### config.mk
export PLATFORM = asap7
export DESIGN_NAME = adder_arbiter_flat
export DESIGN_NICKNAME = d
export VERILOG_FILES = /design/src/rtl/adder_arb_pkg.sv /design/src/rtl/adder_arbiter_if.sv /design/src/rtl/adder.sv /design/src/rtl/adder_arbiter_rr_pick.sv /design/src/rtl/adder_arbiter.sv /design/src/flat_wrapper.sv
export SDC_FILE = /design/constraint.sdc
export NUM_CORES = 1
export LEC_CHECK = 0
export ABC_AREA = 1
export BUFFER_PORTS_ARGS = -buffer_cell BUFx2_ASAP7_75t_R
export CAP_MARGIN = 20
export CORE_MARGIN = 1
export CORE_UTILIZATION = 36
export CORNER = BC
export CTS_CLUSTER_DIAMETER = 8
export CTS_CLUSTER_SIZE = 24
export DETAILED_ROUTE_END_ITERATION = 16
export PLACE_DENSITY = 0.71
export SETUP_SLACK_MARGIN = 40.0
export SYNTH_ARGS = -nofsm -noshare
export SYNTH_HDL_FRONTEND = slang
export SYNTH_HIERARCHICAL = 1
export SYNTH_MINIMUM_KEEP_SIZE = 0
export SYNTH_SLANG_ARGS = --single-unit
### constraint.sdc
# times in ps, capacitances in fF
create_clock -name clk -period 438 [get_ports clk]
set_input_delay 43.8 -clock clk [delete_from_list [all_inputs] [get_ports clk]]
set_output_delay 43.8 -clock clk [all_outputs]
set_load 5 [all_outputs]
### src/rtl/adder_arb_pkg.sv
// Shared constants, FSM encoding and width helper for the adder_arbiter slice.
// Optional feature macro used across this slice: ADD_ARB_OVF_EN.
package adder_arb_pkg;

  localparam int DEF_WL   = 32;
  localparam int DEF_NREQ = 4;

  typedef enum logic {
    ST_EMPTY = 1'b0,
    ST_FULL  = 1'b1
  } arb_state_t;

  // Never narrower than one bit, so NREQ=2 still gets a usable ID field.
  function automatic int idw_of(input int n);
    return (n <= 2) ? 1 : $clog2(n);
  endfunction

endpackage

### src/rtl/adder_arbiter_if.sv
// Requester and response channels of adder_arbiter.
// The rsp_ovf signal exists only when ADD_ARB_OVF_EN is defined.
interface adder_arbiter_if
  import adder_arb_pkg::*;
#(
  parameter int WL   = DEF_WL,
  parameter int NREQ = DEF_NREQ
);
  localparam int IDW = idw_of(NREQ);

  logic [NREQ-1:0]    req_valid;
  logic [NREQ-1:0]    req_ready;
  logic [NREQ*WL-1:0] req_in1;
  logic [NREQ*WL-1:0] req_in2;
  logic               rsp_valid;
  logic               rsp_ready;
  logic [IDW-1:0]     rsp_id;
  logic [WL-1:0]      rsp_data;
`ifdef ADD_ARB_OVF_EN
  logic               rsp_ovf;
`endif

  modport slave (
    input  req_valid, req_in1, req_in2, rsp_ready,
    output req_ready, rsp_valid, rsp_id, rsp_data
`ifdef ADD_ARB_OVF_EN
    , output rsp_ovf
`endif
  );

  modport master (
    output req_valid, req_in1, req_in2, rsp_ready,
    input  req_ready, rsp_valid, rsp_id, rsp_data
`ifdef ADD_ARB_OVF_EN
    , input rsp_ovf
`endif
  );

endinterface

### src/rtl/adder.sv
// Plain WL-bit adder; carry-out is discarded.
module adder #(
  parameter int WL = 32
) (
  input  logic [WL-1:0] a,
  input  logic [WL-1:0] b,
  output logic [WL-1:0] sum
);

  assign sum = a + b;

endmodule

### src/rtl/adder_arbiter_rr_pick.sv
// Combinational round-robin picker: first set request at or after ptr wins.
module rr_pick
  import adder_arb_pkg::*;
#(
  parameter  int NREQ = DEF_NREQ,
  localparam int IDW  = idw_of(NREQ)
) (
  input  logic [NREQ-1:0] req,
  input  logic [IDW-1:0]  ptr,
  output logic [NREQ-1:0] gnt,
  output logic [IDW-1:0]  gnt_idx,
  output logic            any
);

  int unsigned j;

  always_comb begin
    gnt     = '0;
    gnt_idx = '0;
    any     = 1'b0;
    j       = 0;
    for (int unsigned k = 0; k < NREQ; k++) begin
      j = (32'(ptr) + k) % 32'(NREQ);
      if (!any && req[j]) begin
        any     = 1'b1;
        gnt[j]  = 1'b1;
        gnt_idx = IDW'(j);
      end
    end
  end

endmodule

### src/rtl/adder_arbiter.sv
// Round-robin arbiter sharing one adder among NREQ requesters, one result register.
// Define ADD_ARB_OVF_EN to add the registered signed-overflow flag rsp_ovf.
module adder_arbiter
  import adder_arb_pkg::*;
#(
  parameter int WL   = DEF_WL,
  parameter int NREQ = DEF_NREQ
) (
  input logic       clk,
  input logic       rst,
  adder_arbiter_if.slave bus
);

  localparam int IDW = idw_of(NREQ);

  arb_state_t      state;
  logic [IDW-1:0]  ptr;
  logic [NREQ-1:0] gnt;
  logic [IDW-1:0]  gnt_idx;
  logic            any;
  logic            slot_free;
  logic            xfer;
  logic [WL-1:0]   op_a;
  logic [WL-1:0]   op_b;
  logic [WL-1:0]   sum;

  rr_pick #(.NREQ(NREQ)) u_pick (
    .req     (bus.req_valid),
    .ptr     (ptr),
    .gnt     (gnt),
    .gnt_idx (gnt_idx),
    .any     (any)
  );

  always_comb begin
    op_a = '0;
    op_b = '0;
    for (int unsigned i = 0; i < NREQ; i++) begin
      if (gnt_idx == IDW'(i)) begin
        op_a = bus.req_in1[i*WL +: WL];
        op_b = bus.req_in2[i*WL +: WL];
      end
    end
  end

  adder #(.WL(WL)) u_adder (
    .a   (op_a),
    .b   (op_b),
    .sum (sum)
  );

  assign slot_free     = (state == ST_EMPTY) || bus.rsp_ready;
  assign xfer          = slot_free && any && !rst;
  assign bus.req_ready = (slot_free && !rst) ? gnt : '0;
  assign bus.rsp_valid = (state == ST_FULL);

  always_ff @(posedge clk or posedge rst) begin
    if (rst) begin
      state        <= ST_EMPTY;
      ptr          <= '0;
      bus.rsp_id   <= '0;
      bus.rsp_data <= '0;
`ifdef ADD_ARB_OVF_EN
      bus.rsp_ovf  <= 1'b0;
`endif
    end else begin
      if (xfer) begin
        state        <= ST_FULL;
        ptr          <= (gnt_idx == IDW'(NREQ-1)) ? '0 : gnt_idx + 1'b1;
        bus.rsp_id   <= gnt_idx;
        bus.rsp_data <= sum;
`ifdef ADD_ARB_OVF_EN
        bus.rsp_ovf  <= (op_a[WL-1] == op_b[WL-1]) && (sum[WL-1] != op_a[WL-1]);
`endif
      end else if (state == ST_FULL && bus.rsp_ready) begin
        state <= ST_EMPTY;
      end
    end
  end

endmodule

### src/flat_wrapper.sv
// flat-port wrapper written by rule: the top's interface ports become plain ports
module adder_arbiter_flat import adder_arb_pkg::*;
#(
  parameter int WL   = DEF_WL,
  parameter int NREQ = DEF_NREQ
)
  (clk, rst, bus_req_valid, bus_req_in1, bus_req_in2, bus_rsp_ready, bus_req_ready, bus_rsp_valid, bus_rsp_id, bus_rsp_data);
  adder_arbiter_if #(.WL(WL), .NREQ(NREQ)) bus_i ();
  input logic clk;
  input logic rst;
  input wire logic [$bits(bus_i.req_valid)-1:0] bus_req_valid;
  input wire logic [$bits(bus_i.req_in1)-1:0] bus_req_in1;
  input wire logic [$bits(bus_i.req_in2)-1:0] bus_req_in2;
  input wire logic [$bits(bus_i.rsp_ready)-1:0] bus_rsp_ready;
  output wire logic [$bits(bus_i.req_ready)-1:0] bus_req_ready;
  output wire logic [$bits(bus_i.rsp_valid)-1:0] bus_rsp_valid;
  output wire logic [$bits(bus_i.rsp_id)-1:0] bus_rsp_id;
  output wire logic [$bits(bus_i.rsp_data)-1:0] bus_rsp_data;
  assign bus_i.req_valid = bus_req_valid;
  assign bus_i.req_in1 = bus_req_in1;
  assign bus_i.req_in2 = bus_req_in2;
  assign bus_i.rsp_ready = bus_rsp_ready;
  assign bus_req_ready = bus_i.req_ready;
  assign bus_rsp_valid = bus_i.rsp_valid;
  assign bus_rsp_id = bus_i.rsp_id;
  assign bus_rsp_data = bus_i.rsp_data;
  adder_arbiter #(.WL(WL), .NREQ(NREQ)) u_core (.clk(clk), .rst(rst), .bus(bus_i));
endmodule
# --- After elaboration in Yosys (flattened, before gate mapping) ---
# Cells that the tools add are included.
classes:
  eq_ne: 3
  n_lt_le_gt_ge: 8
  add_sub_neg: 5
  n_mux: 40
  reduce_logical: 18
  n_bitwise: 4
ops:
  columns: ["operator", "count"]
  rows:
  - ["32-bit 2-to-1 mux", 8]
  - ["32-bit adder", 1]
  - ["4-bit 2-to-1 mux", 5]
  - ["1-bit 2-to-1 mux", 14]
  - ["2-bit by 3-bit < comparator with 1-bit output, second input constant", 4]
  - ["4-bit bitwise OR", 3]
  - ["1-bit logical AND", 11]
  - ["2-bit 2-to-1 mux", 5]
  - ["1-bit binary-select mux with 2-bit select", 4]
  - ["1-bit demux with 2-bit select", 4]
  - ["2-bit by 1-bit >= comparator with 1-bit output, second input constant", 4]
  - ["2-bit by 1-bit adder with 2-bit output, second input constant", 2]
  - ["2-bit adder, second input constant", 2]
  - ["2-bit == test, second input constant", 2]
  - ["1-bit logical NOT", 4]
  - ["2-bit by 1-bit == test with 1-bit output, second input constant", 1]
  - ["2-bit logical NOT", 1]
  - ["2-bit nonzero test", 1]
  - ["1-bit logical OR", 1]
  - ["1-bit NOT", 1]
word_totals:
  out_inout_bits: 39
  regBits: 37
  wordCells: 82
  input_bits: 263

# --- Depth between registers and ports, before layout ---
# Gate-level depths: netlist (run 1).
depth:
  ltp_word: 18
  mapped_depth: 29

# --- By module ---
# The synthesis (run 1) kept the hierarchy.
modules_own_cells:
  columns: ["mod", "area_each_um2", "instances", "cells_per_inst"]
  rows:
  - ["adder_arbiter", 66.791, 1, 435]
  - ["adder", 50.666, 1, 456]
  - ["rr_pick", 8.631, 1, 77]

# --- Worst setup path before layout (run 1) ---
# OpenSTA, ideal clock, no wires.
synth_timing:
  path_kind: "register -> register"
  start: "register u_core.ptr[0]"
  end: "register u_core/bus.rsp_data[20] (netlist name)"
  arrival_ps: 443.8
  period_less_slack_ps: 458.7
  path_stages_with_launch: 26
  setup_ps: 15.0
  path_buffers: 3
  path_slack_ps: -20.7
  cell_sequence: "DFFASRHQNx1 > INVx1 > BUFx6f > XOR2x2 > OAI21x1 > AOI21x1 > INVx2 > NOR2x1 > NOR2x1 > NAND2x1 > NOR2x2 > BUFx12f > BUFx12f > AOI22x1 > NAND2x2 > NAND2x1 > INVx1 > FAx1 > NOR2x1 > AOI21x1 > NOR2x1 > OAI21x1 > OAI21x1 > XNOR2x2 > NOR3x1 > NOR2x1"
synth_via:
  elab_chain_len: 18
synth_rtl:
  columns: ["item", "line_no", "text"]
  rows:
  - ["from (decl)", "adder_arbiter.sv:17", "logic [IDW-1:0] ptr;"]
  - ["from (signal assigned)", "adder_arbiter.sv:69", "ptr <= (gnt_idx == IDW'(NREQ-1)) ? '0 : gnt_idx + 1'b1;"]
  - ["branches (longest 11 deep; another with 2-bit by 1-bit adder with 2-bit output)", null, null]
  - ["2-bit 2-to-1 mux (*)", "adder_arbiter_rr_pick.sv:24", "if (!any && req[j]) begin"]
  - ["net u_core.gnt_idx[1]", "adder_arbiter.sv:19", "logic [IDW-1:0] gnt_idx;"]
  - ["2-bit logical NOT", "adder_arbiter.sv:39", "if (gnt_idx == IDW'(i)) begin"]
  - ["32-bit 2-to-1 mux (3 in series)", "adder_arbiter.sv:39", null]
  - ["32-bit 2-to-1 mux (*)", "adder_arbiter.sv:39", null]
  - ["net u_core.op_b[0]", "adder_arbiter.sv:24", "logic [WL-1:0] op_b;"]
  - ["32-bit adder (*)", "adder.sv:10", "assign sum = a + b;"]
  - ["net u_core.sum[20]", "adder_arbiter.sv:25", "logic [WL-1:0] sum;"]
# Mark *: on every way through the listed nets, which the timed path passes. The select of a mux whose other input is x is not followed.
# A chain may end at the register's enable or synchronous reset.

# --- Worst setup path after layout (run 1) ---
layout_timing:
  start: "register u_core.ptr[0]"
  end: "register u_core/bus.rsp_data[22] (netlist name)"
layout_via:
  elab_chain_len: 18
layout_rtl:
  columns: ["item", "line_no"]
  rows:
  - ["branches (longest 11 deep; another with 2-bit by 1-bit adder with 2-bit output)", null]
  - ["2-bit 2-to-1 mux (*)", "adder_arbiter_rr_pick.sv:24"]
  - ["net u_core.gnt_idx[0]", "adder_arbiter.sv:19"]
  - ["2-bit logical NOT", "adder_arbiter.sv:39"]
  - ["32-bit 2-to-1 mux (3 in series)", "adder_arbiter.sv:39"]
  - ["32-bit 2-to-1 mux (*)", "adder_arbiter.sv:39"]
  - ["net u_core.op_b[13]", "adder_arbiter.sv:24"]
  - ["32-bit adder (*)", "adder.sv:10"]
  - ["net u_core.sum[22]", "adder_arbiter.sv:25"]
# Marks and branches as above.

==> flow_summary.json, run 1 <==
{
  "status": "finished with violations",
  "violations": "negative setup slack",
  "grt_max_degree": 40,
  "initial_core_util_pct": 36.2,
  "fin_skew_ps": 2.50,
  "die_x_um": 20.7,
  "rsz0062_at_grt": "true",
  "synth-adder-area-share_pct": 0.162,
  "multi_input_area_um2": 99.6,
  "dr.pass1.iters": 5,
  "synth_cell_types": 35,
  "drive_above_1_share_pct": 52.3,
  "vias_per_cell": 6.43,
  "routabilityCongestion": 0.586,
  "hp-class": "input port to flop",
  "final_area_um2": 171,
  "cp_slowest_cell": "DFFASRHQNx1",
  "cp.arrival_ps": 474,
  "grtUsagem3_pct": 18.4,
  "drt_iter0_drc": 70,
  "maxCapViolCount": 0,
  "cts_hold_buf": 0,
  "cts-buffers-inserted": 5,
  "max_freq_mhz": 2250,
  "worst_r2r_endpoint": "u_core/bus.rsp_data[22]$_DFFE_PP0P_",
  "cp.required_ps": 467,
  "slowest_delay_ps": 47,
  "io_buffers": 301,
  "clock_latency_ps": 43,
  "crit_fanout": 8,
  "syn_to_final_growth_pct": 35.4,
  "track_usage_pct": 9.59,
  "grt_pass1_wl_um": 5330,
  "dieArea_um2": 429,
  "htree_levels": 2,
  "synthCells": 968,
  "io_pins": 302,
  "cp.buffers_inverters": 8,
  "fillers": 1763,
  "ys_ff_latch": 37,
  "startpoint": "u_core/ptr[0]$_DFFE_PP0P_",
  "grt.overflow.total": 0,
  "setup_viol": 17,
  "core_um2": 348,
  "r2r_start": "u_core/ptr[0]$_DFFE_PP0P_",
  "slew_viol_final": 0,
  "synth_area_um2": 126,
  "clock_path_buffers": 2,
  "row_count": 69,
  "routedWlPerCell_um": 2.08,
  "path_delay_family": "simple AND/OR/NAND/NOR gates",
  "clock-sinks": 37,
  "start_kind": "flop",
  "finalHoldViolations": 0,
  "dr_total_vias": 10500,
  "dieHeight_um": 20.7,
  "grt.busiest_layer": "M2",
  "clkTransAtPathRegs_ps": 18,
  "min_to": "u_core/bus.rsp_valid$_DFFE_PP0P_",
  "fin_ws_ps": -7.06,
  "worst_pin_slew_ps": 146,
  "yosysSeqAreaShare_pct": 11.1,
  "grtUsagem4_pct": 4.11,
  "min_period_ps": 445,
  "yosys.area_share.xor_xnor_pct": 8.55,
  "synth_comb_area_leader": "simple AND/OR/NAND/NOR gates",
  "avgSynthCellArea_um2": 0.130,
  "hold_path_depth": 2,
  "postPlaceCellArea_um2": 161,
  "fin_crit_sh_pct": 102,
  "n_antenna_cell": 0,
  "final-seq-area_um2": 14.0,
  "routed_wl_um": 3380,
  "cts_tree": "done",
  "drc": 0,
  "r2r_slack_ps": -7,
  "setup_tns_ps": -63.8,
  "synth_compound_area_share_pct": 31.9,
  "dp_hpwl_um": 2980,
  "drt.antenna.violating_nets": 0,
  "root_buffer": "BUFx4",
  "yosys.area_share.simple_pct": 36.9,
  "m2_usage_pct": 21.9,
  "critPathMostFrequentCell": "NOR2x2",
  "reg2reg_depth": 27,
  "grt_pass1_vias": 10400,
  "min_from": "bus_rsp_ready",
  "max-slew-margin-rel_pct": 54.3,
  "path_class": "flop to flop",
  "final_net_count": 1754,
  "cp-end-kind": "flop",
  "yosys_warnings": 35
}
## per-layer routing
layer / up-vias / part of all wire (%) / routed length [µm]
M2: 5550 / 38 / 1300
M7: - / 0 / 0
M6: 0 / 0 / 0
M3: 557 / 46 / 1560
M4: 124 / 11 / 379
M5: 0 / 4.3 / 144
M1: 4239 / - / -
## Yosys cell counts
cell type	number	area, µm²
AO31x2	1	0.233
INVx1	83	3.63
OR2x2	1	0.0875
INVx5	1	0.102
NOR3x1	35	5.61
XNOR2x1	11	1.92
XNOR2x2	25	4.01
INVx4	2	0.175
AOI21x1	117	13.6
XOR2x1	2	0.350
OAI22x1	1	0.146
NOR2x1	108	9.45
OAI21x1	62	7.23
NOR2x2	37	5.39
NAND2x2	89	13.0
DFFASRHQNx1	37	14.0
BUFx3	2	0.175
BUFx4f	1	0.117
AND2x4	3	0.437
AND2x2	8	0.700
OA21x2	1	0.102
AOI22x1	128	18.7
AO21x1	2	0.175
TIEHIx1	1	0.0437
NAND3x1	23	3.69
AND3x1	1	0.0875
INVx2	17	0.991
INVx3	3	0.219
BUFx2	6	0.437
BUFx12f	25	6.56
XOR2x2	28	4.49
NAND2x1	93	8.14
BUFx5	1	0.117
BUFx6f	12	1.75
FAx1	1	0.204
## kinds of logic (layout without fill, tap and decap cells)
| family | count (synthesis) | count (layout) |
|---|---|---|
| other | 1 | 37 |
| adder cells (fa/ha/maj) | 1 | 1 |
| XOR/XNOR | 66 | 66 |
| AND/OR/NAND/NOR | 398 | 401 |
| buffers and inverters | 153 | 637 |
| flip-flops | 37 | 37 |
| AO/OA/AOI/OAI | 312 | 312 |
## layout by cell type (no fill, tap or decap), types with 2 or more instances in the layout
cell type,instances
INVx2,23
BUFx12,2
TIEHIx1,37
OAI21x1,62
BUFx12f,11
BUFx4,5
BUFx4f,4
BUFx3,178
NOR3x1,35
DFFASRHQNx1,37
AO21x1,2
XNOR2x1,11
BUFx6f,29
AND2x2,8
XOR2x2,28
INVx4,3
AOI21x1,117
INVx1,76
NAND2x2,105
BUFx2,301
INVx3,4
XNOR2x2,25
XOR2x1,2
NAND2x1,77
NOR2x1,102
AND2x4,3
NAND3x1,22
AOI22x1,128
NOR2x2,45
## worst max path at each step
stage | end | slack (ps) | cells after the start
2_1_floorplan | u_core/bus.rsp_data[20]$_DFFE_PP0P_ | -2 | 25
3_3_place_gp | u_core/bus.rsp_data[26]$_DFFE_PP0P_ | -3 | 25
3_5_place_dp | u_core/bus.rsp_data[30]$_DFFE_PP0P_ | -9 | 25
4_1_cts | u_core/bus.rsp_data[22]$_DFFE_PP0P_ | -2 | 27
5_1_grt | u_core/bus.rsp_data[27]$_DFFE_PP0P_ | -21 | 26
6_report | u_core/bus.rsp_data[22]$_DFFE_PP0P_ | -7 | 27
## sequential cells by signal (all words and copies together) (netlist names)
signal	cells
u_core/bus.rsp_data	32
u_core/bus.rsp_id	2
u_core/bus.rsp_valid	1
u_core/ptr	2
## stage by stage
step / hold WS, ps / instances / util [%] / setup slack (ps)
5_1_grt: 7.11 / 1629 / 49.0 / -20.6
3_3_place_gp: 46.6 / 1571 / 46.4 / -3.16
4_1_cts: 7.81 / 1614 / 48.4 / -1.97
2_1_floorplan: 39.5 / 1004 / - / -2.02
6_report: 8.94 / 1629 / 49.0 / -7.06
3_5_place_dp: 47.0 / 1571 / 46.4 / -8.77
## cell type report
cell class	instances	share of cell area (%)
clock buffers	7	0.572
clock inverters	1	0.0513
inverters	106	3.07
multi-input cells	780	58.4
flip-flops and latches	37	8.22
well taps	138	2.36
tie cells	37	0.948
repair buffers	523	26.4
## timing repair
item                                    4_1_cts  5_1_grt
endpoints found under the setup margin       29       30
cloned                                       10        1
setup buffers                                25       14
gates resized for setup                      51       16
pin swaps                                    47       50
Power of run 1 is not shown: default switching activity piles up to over one toggle a cycle in this logic, so the estimate is an artifact.
==> run 2, diff against run 1 <==
Settings changed: PLACE_DENSITY 0.71 to default, PLACE_DENSITY_LB_ADDON from default to 0.3.
==> run 2 against run 1 <==
Compared with the run above:
- the flow still finishes with violations (negative setup slack)
- clock skew up 0.28 ps
- global-route usage rose by 0.18 points
- via count rose by 0.26%
- non-clock buffer count increased by 5
- register-to-register slack got worse by 5 ps
==> flow_summary.json, run 2 (synthesis gave the netlist of run 1 again) <==
{
  "crit_fanout": 7,
  "track_usage_pct": 9.76,
  "drt.antenna.violating_nets": 0,
  "setup_viol": 23,
  "critPathMostFrequentCell": "BUFx6f",
  "maxCapViolCount": 0,
  "dieHeight_um": 20.7,
  "finalHoldViolations": 0,
  "cts_tree": "done",
  "clock-sinks": 37,
  "initial_core_util_pct": 36.2,
  "n_antenna_cell": 0,
  "drive_above_1_share_pct": 52.4,
  "dp_cells": 1570,
  "layout_commonest_cell": "BUFx2",
  "status": "finished with violations",
  "slew_viol_final": 0,
  "worst_pin_slew_ps": 140,
  "grt_pass1_vias": 10300,
  "io_pins": 302,
  "finalNonFillerCells": 1632,
  "final_net_count": 1758,
  "routed_wl_um": 3470,
  "top_regs": "u_core/bus.rsp_data (32), u_core/bus.rsp_id (2), u_core/ptr (2)",
  "max_freq_mhz": 2220,
  "dieArea_um2": 429,
  "clock_latency_ps": 42,
  "rsz0062_at_grt": "true",
  "min_period_ps": 450,
  "fin_skew_ps": 2.77,
  "htree_levels": 2,
  "row_count": 69,
  "fin_crit_sh_pct": 103,
  "fin_ws_ps": -12.1,
  "grt.overflow.total": 0,
  "fillers": 1794,
  "final_area_um2": 172,
  "cts-buffers-inserted": 5,
  "io_buffers": 301,
  "routedWlPerCell_um": 2.12,
  "routabilityCongestion": 0.575,
  "place_ws_ps": -9.92,
  "root_buffer": "BUFx4",
  "core_um2": 348,
  "drt_iter0_drc": 101,
  "largest_reg_flops": 32,
  "clkTransAtPathRegs_ps": 17,
  "grt_pass1_wl_um": 5360,
  "dr_total_vias": 10500,
  "cp.required_ps": 466,
  "hp-class": "input port to flop",
  "mostFrequentLayoutCells": "302 x BUFx2, 171 x BUFx3, 128 x AOI22x1",
  "vias_per_cell": 6.43,
  "slowest_delay_ps": 43,
  "path_class": "flop to flop",
  "grt_max_degree": 40,
  "die_x_um": 20.7,
  "cp.arrival_ps": 478,
  "max-slew-margin-rel_pct": 56.3,
  "setup_tns_ps": -153,
  "clock_path_buffers": 2,
  "violations": "negative setup slack",
  "dr.pass1.iters": 4,
  "drc": 0,
  "dp_hpwl_um": 3040,
  "regMostFlops": "u_core/bus.rsp_data",
  "cp_slowest_cell": "DFFASRHQNx1",
  "postPlaceCellArea_um2": 162,
  "syn_to_final_growth_pct": 36.1,
  "cp-end-kind": "flop",
  "start_kind": "flop"
}
[run 2: per-stage QoR]
step / hold WS (ps) / util, %
detailed placement: 47.4 / 46.4
global placement: 46.7 / 46.4
global route: 10.5 / 49.3
floorplan: 39.5 / -
finish: 11.5 / 49.3
CTS: 9.56 / 48.4
[run 2: per-layer routing]
metal | vias to the layer above | wire [µm] | track usage (%)
M7 | - | 0 | 0
M6 | 0 | 0 | 0
M5 | 0 | 130 | 2.25
M2 | 5581 | 1360 | 22.6
M1 | 4246 | - | -
M4 | 126 | 404 | 4.62
M3 | 544 | 1570 | 18.4
[run 2: final timing paths]
check	startpoint	end	slack (ps)	cells after the start
max in group asynchronous	rst	u_core/bus.rsp_data[19]$_DFFE_PP0P_	377	2
worst max-delay path	u_core/ptr[0]$_DFFE_PP0P_	u_core/bus.rsp_data[31]$_DFFE_PP0P_	-12	27
worst max register to register	u_core/ptr[0]$_DFFE_PP0P_	u_core/bus.rsp_data[31]$_DFFE_PP0P_	-12	27
worst min register to register	u_core/bus.rsp_data[18]$_DFFE_PP0P_	u_core/bus.rsp_data[18]$_DFFE_PP0P_	48	3
worst min-delay path	bus_rsp_ready	u_core/bus.rsp_valid$_DFFE_PP0P_	12	2
min in group asynchronous	rst	u_core/bus.rsp_valid$_DFFE_PP0P_	29	2
[run 2: layout make-up]
type / instances / area, µm² / share of cell area (%)
tap: 138 / 4.02 / 2.34
clock buffer: 7 / 0.758 / 0.442
inverter: 106 / 5.23 / 3.05
tie: 37 / 1.62 / 0.943
multi-input combinational: 779 / 99.5 / 58.0
sequential: 37 / 14.0 / 8.17
timing repair buffer: 528 / 46.4 / 27.1
[run 2: repair_timing]
action,CTS,global route
pin swaps,54,100
hold buffers,0,0
endpoints found under the hold margin,0,0
setup buffers,26,16
gates cloned,11,2
endpoints found under the setup margin,29,31
gates resized for setup,47,26
[run 2: critical path, delay by kind of cell, from the launching register on]
| kind | cells | cell delay [ps] |
|---|---|---|
| flip-flops | 1 | 43 |
| AND/OR/NAND/NOR | 12 | 137 |
| XOR/XNOR | 1 | 33 |
| buffers and inverters | 8 | 125 |
| AO/OA/AOI/OAI | 6 | 82 |
Power of run 2 is left out for the same reason.
